[src/rtl/slsr_load_ctrl.sv]
// slsr_load_ctrl: sequencer for one SerialLoadSR instance.
// Takes a parallel word on a valid/ready command port and shifts it in MSB-first on sr_d/sr_e.
// The displaced old contents are captured from sr_q and returned on a valid/ready response port.
// Optional feature macro SLSR_LOAD_CTRL_TXN_COUNT_EN adds a saturating 16-bit handshake counter.
module slsr_load_ctrl #(
  parameter int unsigned WIDTH = 5,
  parameter int unsigned GAP   = 0
) (
  input  logic             clk,
  input  logic             clr,
  input  logic             cmd_valid,
  output logic             cmd_ready,
  input  logic [WIDTH-1:0] cmd_data,
  output logic             rsp_valid,
  input  logic             rsp_ready,
  output logic [WIDTH-1:0] rsp_data,
  output logic             sr_d,
  output logic             sr_e,
  input  logic             sr_q,
  output logic             busy
`ifdef SLSR_LOAD_CTRL_TXN_COUNT_EN
  ,
  output logic [15:0]      txn_count
`endif
);

  localparam int unsigned IdxW = (WIDTH > 1) ? $clog2(WIDTH) : 1;
  // Gap counter runs 0..GAP-1; keep at least one bit so GAP=0/1 still elaborate.
  localparam int unsigned GapW = (GAP > 1) ? $clog2(GAP) : 1;
  localparam logic [GapW-1:0] GapLast = GapW'((GAP > 0) ? GAP - 1 : 0);
  localparam logic [IdxW-1:0] IdxTop  = IdxW'(WIDTH - 1);

  typedef enum logic [1:0] {
    StIdle,
    StShift,
    StWait,
    StResp
  } state_e;

  state_e           r_state;
  state_e           w_state_next;
  logic [WIDTH-1:0] r_shadow;
  logic [WIDTH-1:0] w_shadow_next;
  logic [WIDTH-1:0] r_capture;
  logic [WIDTH-1:0] w_capture_next;
  logic [IdxW-1:0]  r_idx;
  logic [IdxW-1:0]  w_idx_next;
  logic [GapW-1:0]  r_gap_cnt;
  logic [GapW-1:0]  w_gap_next;

  // State and datapath registers; clr abandons any transaction in flight.
  always_ff @(posedge clk) begin
    if (clr) begin
      r_state   <= StIdle;
      r_shadow  <= '0;
      r_capture <= '0;
      r_idx     <= '0;
      r_gap_cnt <= '0;
    end else begin
      r_state   <= w_state_next;
      r_shadow  <= w_shadow_next;
      r_capture <= w_capture_next;
      r_idx     <= w_idx_next;
      r_gap_cnt <= w_gap_next;
    end
  end

  // Next-state logic and state-decoded outputs; sr_* depend only on registered state.
  always_comb begin
    w_state_next   = r_state;
    w_shadow_next  = r_shadow;
    w_capture_next = r_capture;
    w_idx_next     = r_idx;
    w_gap_next     = r_gap_cnt;
    cmd_ready      = 1'b0;
    rsp_valid      = 1'b0;
    sr_e           = 1'b0;
    sr_d           = 1'b0;
    busy           = 1'b1;
    unique case (r_state)
      StIdle: begin
        cmd_ready = 1'b1;
        busy      = 1'b0;
        if (cmd_valid) begin
          w_shadow_next  = cmd_data;
          w_capture_next = '0;
          w_idx_next     = IdxTop;
          w_gap_next     = '0;
          w_state_next   = StShift;
        end
      end
      StShift: begin
        sr_e = 1'b1;
        sr_d = r_shadow[r_idx];
        // Q still shows the pre-edge last stage, i.e. old bit r_idx.
        w_capture_next[r_idx] = sr_q;
        if (r_idx == '0) begin
          w_state_next = StResp;
        end else begin
          w_idx_next = r_idx - IdxW'(1);
          if (GAP > 0) begin
            w_state_next = StWait;
          end
        end
      end
      StWait: begin
        if (r_gap_cnt == GapLast) begin
          w_gap_next   = '0;
          w_state_next = StShift;
        end else begin
          w_gap_next = r_gap_cnt + GapW'(1);
        end
      end
      StResp: begin
        rsp_valid = 1'b1;
        if (rsp_ready) begin
          w_state_next = StIdle;
        end
      end
      default: begin
        w_state_next = StIdle;
      end
    endcase
  end

  assign rsp_data = r_capture;

`ifdef SLSR_LOAD_CTRL_TXN_COUNT_EN
  logic [15:0] r_txn_count;

  // Count completed response handshakes, saturating at all-ones.
  always_ff @(posedge clk) begin
    if (clr) begin
      r_txn_count <= '0;
    end else if (rsp_valid && rsp_ready && (r_txn_count != 16'hFFFF)) begin
      r_txn_count <= r_txn_count + 16'd1;
    end
  end

  assign txn_count = r_txn_count;
`endif

endmodule

[config.mk]
export PLATFORM = asap7
export DESIGN_NAME = slsr_load_ctrl
export DESIGN_NICKNAME = d
export VERILOG_FILES = /design/src/rtl/slsr_load_ctrl.sv
export SDC_FILE = /design/constraint.sdc
export NUM_CORES = 1
export LEC_CHECK = 0
export BUFFER_PORTS_ARGS = -buffer_cell BUFx2_ASAP7_75t_R
export CORE_MARGIN = 1
export CORE_UTILIZATION = 50
export CORNER = TC
export DETAILED_ROUTE_END_ITERATION = 10
export GPL_TIMING_DRIVEN = 0
export PLACE_DENSITY = 0.76
export SKIP_CTS_REPAIR_TIMING = 1
export SYNTH_ARGS = -nofsm -noshare
export SYNTH_HDL_FRONTEND = slang
export SYNTH_SLANG_ARGS = --single-unit
[constraint.sdc]
# times in ps, capacitances in fF
create_clock -name clk -period 380 [get_ports clk]
set_clock_uncertainty 5 [all_clocks]
set_input_delay 57 -clock clk [delete_from_list [all_inputs] [get_ports clk]]
set_output_delay 57 -clock clk [all_outputs]
set_load 1 [all_outputs]
==> results of run 1 <==
-- worst register-to-register path, stage by stage (launching register included) --
cell and delay (ps):
DFFHQNx1_ASAP7_75t_R 68, BUFx12f_ASAP7_75t_R 30, INVx8_ASAP7_75t_R 10, AND4x2_ASAP7_75t_R 44, AND3x1_ASAP7_75t_R 27, OA21x2_ASAP7_75t_R 21
-- layout make-up --
class	instances	area, µm²
multi-input cells	53	5.584
repair buffers	19	1.385
inverters	16	0.8019
clock buffers	4	0.2916
plain buffers	4	0.5686
flip-flops and latches	15	4.374
well taps	34	0.9914
fillers	148	7.567
-- cells by family after synthesis --
group | share of synthesized area [%]
compound gates | 24.20
buf+inv | 12.10
flops | 38.61
simple gates | 25.10
-- cells in the mapped netlist (all sizes together) --
| library cell | instances | share of area, % |
|---|---|---|
| AND2 | 3 | 2.8 |
| AO21 | 2 | 1.5 |
| OA21 | 8 | 7.2 |
| OR2 | 2 | 1.5 |
| INV | 16 | 7.1 |
| OR3 | 3 | 2.4 |
| OAI21 | 2 | 2.1 |
| OR5 | 1 | 1.2 |
| OA211 | 8 | 8.2 |
| AOI21 | 2 | 2.1 |
| AND4 | 4 | 3.7 |
| NAND2 | 8 | 6.7 |
| DFFHQN | 15 | 39 |
| AOI211 | 2 | 3.1 |
| AND5 | 1 | 1.0 |
| BUF | 4 | 5.0 |
| AND3 | 3 | 2.3 |
| OR4 | 2 | 1.8 |
| NOR2 | 2 | 1.5 |
-- report_power, final --
group          switching (mW)  internal, mW
clock network          0.0150        0.0107
registers             0.00259        0.0515
logic                  0.0147        0.0148
total                  0.0322        0.0770
-- registers in the layout, summed over array words and instances, names as in the netlist --
| signal | count |
|---|---|
| r_shadow | 5 |
| r_idx | 3 |
| r_state | 2 |
| rsp_data | 5 |
-- layer usage --
layer / share of wire, % / track usage (%) / up-vias
M2: 37 / 12.37 / 448
M3: 45 / 10.62 / 53
M5: 6.1 / 3.054 / 0
M7: 0 / 0 / -
M1: - / - / 347
M6: 0 / 0 / 0
M4: 11 / 3.176 / 15
-- cells in the final DEF (no fill, tap or decap), drive strengths merged --
cell type / netlist / routed
BUF: 4 / 27
INV: 16 / 16
DFFHQN: 15 / 15
OA211: 8 / 8
OA21: 8 / 8
NAND2: 8 / 8
AND4: 4 / 4
AND3: 3 / 3
AND2: 3 / 3
OR3: 3 / 3
OAI21: 2 / 2
AOI211: 2 / 2
OR4: 2 / 2
AO21: 2 / 2
AOI21: 2 / 2
OR2: 2 / 2
NOR2: 2 / 2
AND5: 1 / 1
OR5: 1 / 1
-- worst max path at each step --
stage                       to
after detailed placement  sr_d
after global placement    sr_d
after CTS                 sr_d
after global routing      sr_d
after floorplan           sr_d
final                     sr_d
-- stage by stage --
step	hold slack [ps]	util [%]	setup slack [ps]
floorplan	46.71	-	131.1
global placement	65.19	63.56	106.8
detailed placement	65.26	63.56	106.2
CTS	14.55	64.91	54.84
global route	14.08	64.91	48.31
finish	14.54	64.91	54.51
==> impl_metrics.tcl, run 1 <==
set metrics [dict create \
    worst_pin_slew_ps 52.82 \
    hold_path_depth 2 \
    worst_hold_path_type "input pin to register" \
    critPathTopFamily "flip-flops" \
    cp_data_arrival_time_ps 263 \
    critical_path.reg2reg.startpoint "r_state[0]" \
    post-route-period-util_pct 85.65 \
    cell_by_cell_listing_of_the_critical_path "BUFx12f > INVx8 > AND4x2 > OA211x2 > OR3x2 > BUFx2" \
    timing.max_cap.violations 0 \
    clk_pin_slew_worst_paths_ps 26 \
    grt.overflow.total 0 \
    finalNonFillerCells 145 \
    netlist_area_before_placement_um2 11.33 \
    cts_tree "done" \
    route.m3.wl_um 90 \
    r2r_setup_slack_ps 165 \
    critical_path_cell_count 6 \
    boundaryPins 20 \
    synth-seq-area-share_pct 38.61 \
    num-nets-final 122 \
    setup.worst_path.end_class "primary output" \
    final.min_clock_period_ps 325.5 \
    synthDistinctLibCells 27 \
    powerDensity_nw_per_um2 7802 \
    timing.critical_path.from_type "register" \
    port-buffer-count 19 \
    num_rows 17 \
    power_mw 0.1092 \
    grt_first_pass_wirelength_um 327 \
    die_h_um 6.759 \
    synth_nets 98 \
    timing.reg2reg.worst_path_depth 5 \
    design.core.area_um2 21.56 \
    drt_pre_antenna_iters 2 \
    finalSetupViolCount 0 \
    floorplan.initialDensity_pct 52.54 \
    power.static_leakage_nw 12.70 \
    critical_path_class "register to primary output" \
    numPlacedInstances 141 \
    cts_made_buffers 3 \
    min_from "clr" \
    number_of_levels_the_h_tree_was_split_into 1 \
    cp_data_required_time_ps 318 \
    avgViaCountPerCell 5.952 \
    max_clock_freq_mhz 3072 \
    synth.yosys.warnings 1 \
    m2_length_um 74 \
    run_status "finished clean" \
    finish.instance_area_um2 14.00 \
    placed_cell_area_um2 13.71 \
    drive_above_1_share_pct 47.75 \
    worst_setup_path_startpoint "r_state[0]" \
    route.m4.wl_um 21 \
    clock_latency_ps 43 \
    synth_cells 88 \
    timing.hold.worst_endpoint "r_state[1]" \
    post-dp-hpwl_um 149.4 \
    clockBufferDepth 2 \
    die_area_um2 45.68 \
    clock-root-buffer "BUFx2_ASAP7_75t_R" \
    yosys_register_bits 15 \
    syn-mean-instance-area_um2 0.1287 \
    wirelength_um 198 \
    tns_ps 0 \
    critPathMaxStageDelay_ps 69 \
    max_slew_margin_pct 83.49 \
    grt_start_max_net_pins 11 \
    route.antenna.remaining_nets 0 \
    via_count 863 \
    critPathBufInv 3 \
    slew_violations 0 \
    reg2reg_end "rsp_data[2]" \
    unrepaired_setup_endpoints_after_global_routing "no" \
    finalHoldViolations 0 \
    grtUsageTotal_pct 5.905 \
    cpMaxStageDelayCell "DFFHQNx1_ASAP7_75t_R" \
    drcViolationCount 0 \
    diodes 0 \
    gp_congestion 0.4860 \
    clk_sink_count 15 \
    critical_path_peak_fanout 10 \
    drt_iter0_drc 16 \
    die_width_um 6.759 \
    number_of_global_route_vias_before_repair 804 \
    wire_per_inst_um 1.366 \
    area_growth_syn_to_layout_pct 23.55 \
    vdd_ir_drop_max_uv 2325 \
]
(Power assumes the default switching activity.)
==> run 2, diff against run 1 <==
--- a/config.mk
+++ b/config.mk
@@ -8,2 +8,3 @@
 export BUFFER_PORTS_ARGS = -buffer_cell BUFx2_ASAP7_75t_R
+export CAP_MARGIN = 20
 export CORE_MARGIN = 1
==> constraint.sdc (replaced) <==
# times in ps, capacitances in fF
create_clock -name clk -period 380 [get_ports clk]
set_clock_uncertainty 5 [all_clocks]
set_input_delay 38 -clock clk [delete_from_list [all_inputs] [get_ports clk]]
set_output_delay 38 -clock clk [all_outputs]
set_load 1 [all_outputs]
==> impl_metrics.tcl, run 2 (same netlist as run 1, synthesis figures left out) <==
set metrics [dict create \
    power.static_leakage_nw 12.77 \
    critPathMaxStageDelay_ps 69 \
    critPathBufInv 3 \
    tns_ps 0 \
    route.antenna.remaining_nets 0 \
    critical_path_peak_fanout 10 \
    final.min_clock_period_ps 306.4 \
    unrepaired_setup_endpoints_after_global_routing "no" \
    die_area_um2 45.68 \
    powerDensity_nw_per_um2 7784 \
    floorplan.initialDensity_pct 52.54 \
    cts_made_buffers 3 \
    port-buffer-count 19 \
    avgViaCountPerCell 5.979 \
    numPlacedInstances 141 \
    worst_hold_path_type "input pin to register" \
    via_count 873 \
    num_rows 17 \
    grt_busiest_layer "M2" \
    number_of_global_route_vias_before_repair 804 \
    power_mw 0.1095 \
    clk_sink_count 15 \
    cpMaxStageDelayCell "DFFHQNx1_ASAP7_75t_R" \
    post-route-period-util_pct 80.64 \
    m4_layer_usage_reported_by_global_route_pct 3.176 \
    num-nets-final 123 \
    die_h_um 6.759 \
    r2r_setup_slack_ps 165 \
    run_status "finished clean" \
    reg2reg_end "rsp_data[2]" \
    setup.worst_path.end_class "primary output" \
    clock-root-buffer "BUFx2_ASAP7_75t_R" \
    clock_latency_ps 43 \
    max_clock_freq_mhz 3263 \
    finalHoldViolations 0 \
    mostFrequentLayoutCells "25 x BUFx2_ASAP7_75t_R, 15 x INVx1_ASAP7_75t_R, 15 x DFFHQNx1_ASAP7_75t_R, 8 x OA211x2_ASAP7_75t_R, 8 x OA21x2_ASAP7_75t_R" \
    grt.m3_usage_pct 10.62 \
    timing.hold.worst_endpoint "r_state[1]" \
    hold_path_depth 3 \
    timing.reg2reg.worst_path_depth 5 \
    n_fill_cell 149 \
    finalSetupViolCount 0 \
    cp_data_required_time_ps 337 \
    grt_first_pass_wirelength_um 327 \
    cp_data_arrival_time_ps 263 \
    cts_tree "done" \
    gp_congestion 0.4860 \
    drt_pre_antenna_iters 2 \
    worst_pin_slew_ps 52.89 \
    post-dp-hpwl_um 149.4 \
    design.core.area_um2 21.56 \
    grt_start_max_net_pins 11 \
    finalNonFillerCells 146 \
    timing.max_cap.violations 0 \
    wire_per_inst_um 1.363 \
    die_width_um 6.759 \
    boundaryPins 20 \
    grt.overflow.total 0 \
    min_from "clr" \
    timing.critical_path.from_type "register" \
    critical_path_class "register to primary output" \
    critPathTopFamily "flip-flops" \
    grtUsageTotal_pct 5.905 \
    wirelength_um 199 \
    vdd_ir_drop_max_uv 2330 \
    diodes 0 \
    clk_pin_slew_worst_paths_ps 26 \
    critical_path.reg2reg.startpoint "r_state[0]" \
    max_slew_margin_pct 83.47 \
    mostFrequentLayoutCell "BUFx2_ASAP7_75t_R" \
    area_growth_syn_to_layout_pct 24.19 \
    clockBufferDepth 2 \
    global_route.usage.m2_pct 12.37 \
    drive_above_1_share_pct 48.21 \
    slew_violations 0 \
    number_of_levels_the_h_tree_was_split_into 1 \
    cell_by_cell_listing_of_the_critical_path "BUFx12f > INVx8 > AND4x2 > OA211x2 > OR3x2 > BUFx2" \
    drcViolationCount 0 \
    drt_iter0_drc 12 \
]
[run 2: metrics by stage]
stage               util (%)  instance area, µm²  hold slack, ps  setup WS [ps]
CTS                    64.91               14.00          -4.448          73.84
detailed placement     63.56               13.71           46.26          125.2
finish                 65.25               14.07           11.35          73.56
floorplan                  -               11.33           27.71          150.1
global placement       63.56               13.71           46.19          125.8
global route           65.25               14.07           11.31          67.31
[run 2: worst min-delay path, delay by kind of cell]
family	cells	cell delay, ps
buffers and inverters	2	31
AOI/OAI and AO/OA	1	7
[run 2: worst max path at each step]
stage	cells after the start	slack (ps)	end	from
floorplan	5	150	sr_d	r_state[0]
global placement	6	126	sr_d	r_state[0]
detailed placement	6	125	sr_d	r_state[0]
CTS	6	74	sr_d	r_state[0]
global route	6	67	sr_d	r_state[0]
finish	6	74	sr_d	r_state[0]
[run 2: report_power, final]
part           total, mW  switching [mW]  internal (mW)
clock network     0.0257          0.0150         0.0107
registers         0.0541         0.00261         0.0515
logic             0.0297          0.0148         0.0149
[run 2: layout make-up]
cell class	count	area (µm²)	area share, %
timing repair buffer	20	1.458	10.36
sequential	15	4.374	31.09
buffer	4	0.5686	4.041
clock buffer	4	0.2916	2.073
multi-input combinational	53	5.584	39.69
tap	34	0.9914	7.047
inverter	16	0.8019	5.699
[run 2: metal layers]
layer,wire (µm),vias up,share of wire [%]
M7,0,-,0
M6,0,0,0
M5,12,0,6.0
M4,22,15,11
M3,89,52,45
M2,74,457,37
M1,-,349,-
==> run 3, diff against run 2 <==
- CORE_UTILIZATION: 50 -> 48
- clock period: 380 -> 270 ps (I/O delays scaled with it)
==> impl_metrics.tcl, run 3 (same netlist as run 1, synthesis figures left out) <==
set metrics [dict create \
    finalNonFillerCells 155 \
    timing.critical_path.from_type "register" \
    die_area_um2 47.03 \
    critical_path_peak_fanout 7 \
    run_status "finished, violations left" \
    drt_iter0_drc 18 \
    critPathBufInv 3 \
    diodes 0 \
    post-route-period-util_pct 104.8 \
    cts_made_buffers 3 \
    avgViaCountPerCell 5.716 \
    n_fill_cell 132 \
    clk_sink_count 15 \
    clock-root-buffer "BUFx2_ASAP7_75t_R" \
    clockBufferDepth 2 \
    finalHoldViolations 0 \
    setup.worst_path.end_class "primary output" \
    drt_pre_antenna_iters 2 \
    worst_pin_slew_ps 53.59 \
    route.antenna.remaining_nets 0 \
    route.m4.wl_um 19 \
    critPathMaxStageDelay_ps 64 \
    gp_congestion 0.4754 \
    port-buffer-count 19 \
    via_count 886 \
    number_of_global_route_vias_before_repair 856 \
    floorplan.initialDensity_pct 51.36 \
    area_growth_syn_to_layout_pct 31.01 \
    design.core.area_um2 22.06 \
    wire_per_inst_um 1.394 \
    cp_data_arrival_time_ps 251 \
    critical_path_cell_count 6 \
    cp_data_required_time_ps 238 \
    violated_checks "setup timing" \
    power.static_leakage_nw 14.08 \
    critPathTopFamily "flip-flops" \
    final.min_clock_period_ps 283.1 \
    max_slew_margin_pct 83.25 \
    critical_path_class "register to primary output" \
    hold_path_depth 3 \
    num_rows 17 \
    grt_first_pass_wirelength_um 343 \
    slew_violations 0 \
    clock_latency_ps 43 \
    numPlacedInstances 141 \
    drive_above_1_share_pct 52.89 \
    tns_ps -13.09 \
    die_h_um 6.858 \
    drcViolationCount 0 \
    timing.max_cap.violations 0 \
    num-nets-final 132 \
    grt.overflow.total 0 \
    unrepaired_setup_endpoints_after_global_routing "yes" \
    max_clock_freq_mhz 3532 \
    powerDensity_nw_per_um2 10690 \
    die_width_um 6.858 \
    post-dp-hpwl_um 155.3 \
    mostFrequentLayoutCell "BUFx2_ASAP7_75t_R" \
    mostFrequentLayoutCells "25 x BUFx2_ASAP7_75t_R, 15 x INVx1_ASAP7_75t_R, 15 x DFFHQNx1_ASAP7_75t_R, 10 x BUFx3_ASAP7_75t_R" \
    final_critical_path_setup_slack_ps -13.09 \
    m2_length_um 81 \
    vdd_ir_drop_max_uv 3219 \
    grt_start_max_net_pins 11 \
    number_of_levels_the_h_tree_was_split_into 1 \
    cell_by_cell_listing_of_the_critical_path "BUFx12 > INVx8 > AND4x2 > OA211x2 > OR3x2 > BUFx3" \
    clk_pin_slew_worst_paths_ps 27 \
    grtUsageTotal_pct 5.541 \
    cpMaxStageDelayCell "DFFHQNx1_ASAP7_75t_R" \
    finish.instance_area_um2 14.84 \
    placed_cell_area_um2 13.71 \
    wirelength_um 216 \
    boundaryPins 20 \
    route.m3.wl_um 105 \
    worst_hold_path_type "input pin to register" \
    finalSetupViolCount 1 \
    timing.reg2reg.worst_path_depth 7 \
    cts_tree "done" \
]
## run 3: power breakdown
group	total [mW]	leakage (nW)	internal (mW)	switching (mW)
sequential	0.0758	3.35	0.0724	0.00336
clock	0.0360	0.273	0.0151	0.0209
combinational	0.0469	10.5	0.0247	0.0221
total	0.159	14.1	0.112	0.0464
## run 3: path summary, 6_finish.rpt
check | start | end | slack (ps)
worst max-delay path | r_state[0] | sr_d | -13
worst min-delay path | rsp_ready | r_state[1] | 4
worst max register to register | r_state[0] | rsp_data[3] | 29
worst min register to register | rsp_data[2] | rsp_data[2] | 67
## run 3: metrics by stage
| step | setup slack (ps) | utilization [%] | hold slack, ps | power (mW) |
|---|---|---|---|---|
| finish | -13.09 | 67.28 | 3.861 | 0.1587 |
| global route | -17.86 | 67.28 | 3.984 | 0.1636 |
| CTS | -25.08 | 63.45 | -15.25 | 0.1541 |
| detailed placement | 26.14 | 62.13 | 35.38 | 0.1204 |
| global placement | 27.02 | 62.13 | 35.21 | 0.1200 |
| floorplan | 51.10 | - | 16.71 | 0.1109 |
## run 3: tightest hold or removal path: cells and delay by family
family / cells / cell delay, ps
AND/OR/NAND/NOR: 1 / 17
buffers and inverters: 1 / 15
AO/OA/AOI/OAI: 1 / 9
## run 3: area by class of cell
type,instances,area (µm²),share of cell area (%)
tap,34,0.9914,6.680
timing repair buffer,29,2.245,15.13
multi-input combinational,53,5.599,37.72
clock buffer,4,0.2916,1.965
inverter,16,0.8019,5.403
buffer,4,0.5395,3.635
sequential,15,4.374,29.47
## run 3: metal layers
metal,vias up,global-route usage (%),share of wire (%)
M2,451,11.59,38
M5,0,2.890,4.6
M4,18,2.316,8.8
M6,0,0,0
M3,50,10.41,49
M1,367,-,-
M7,-,0,0
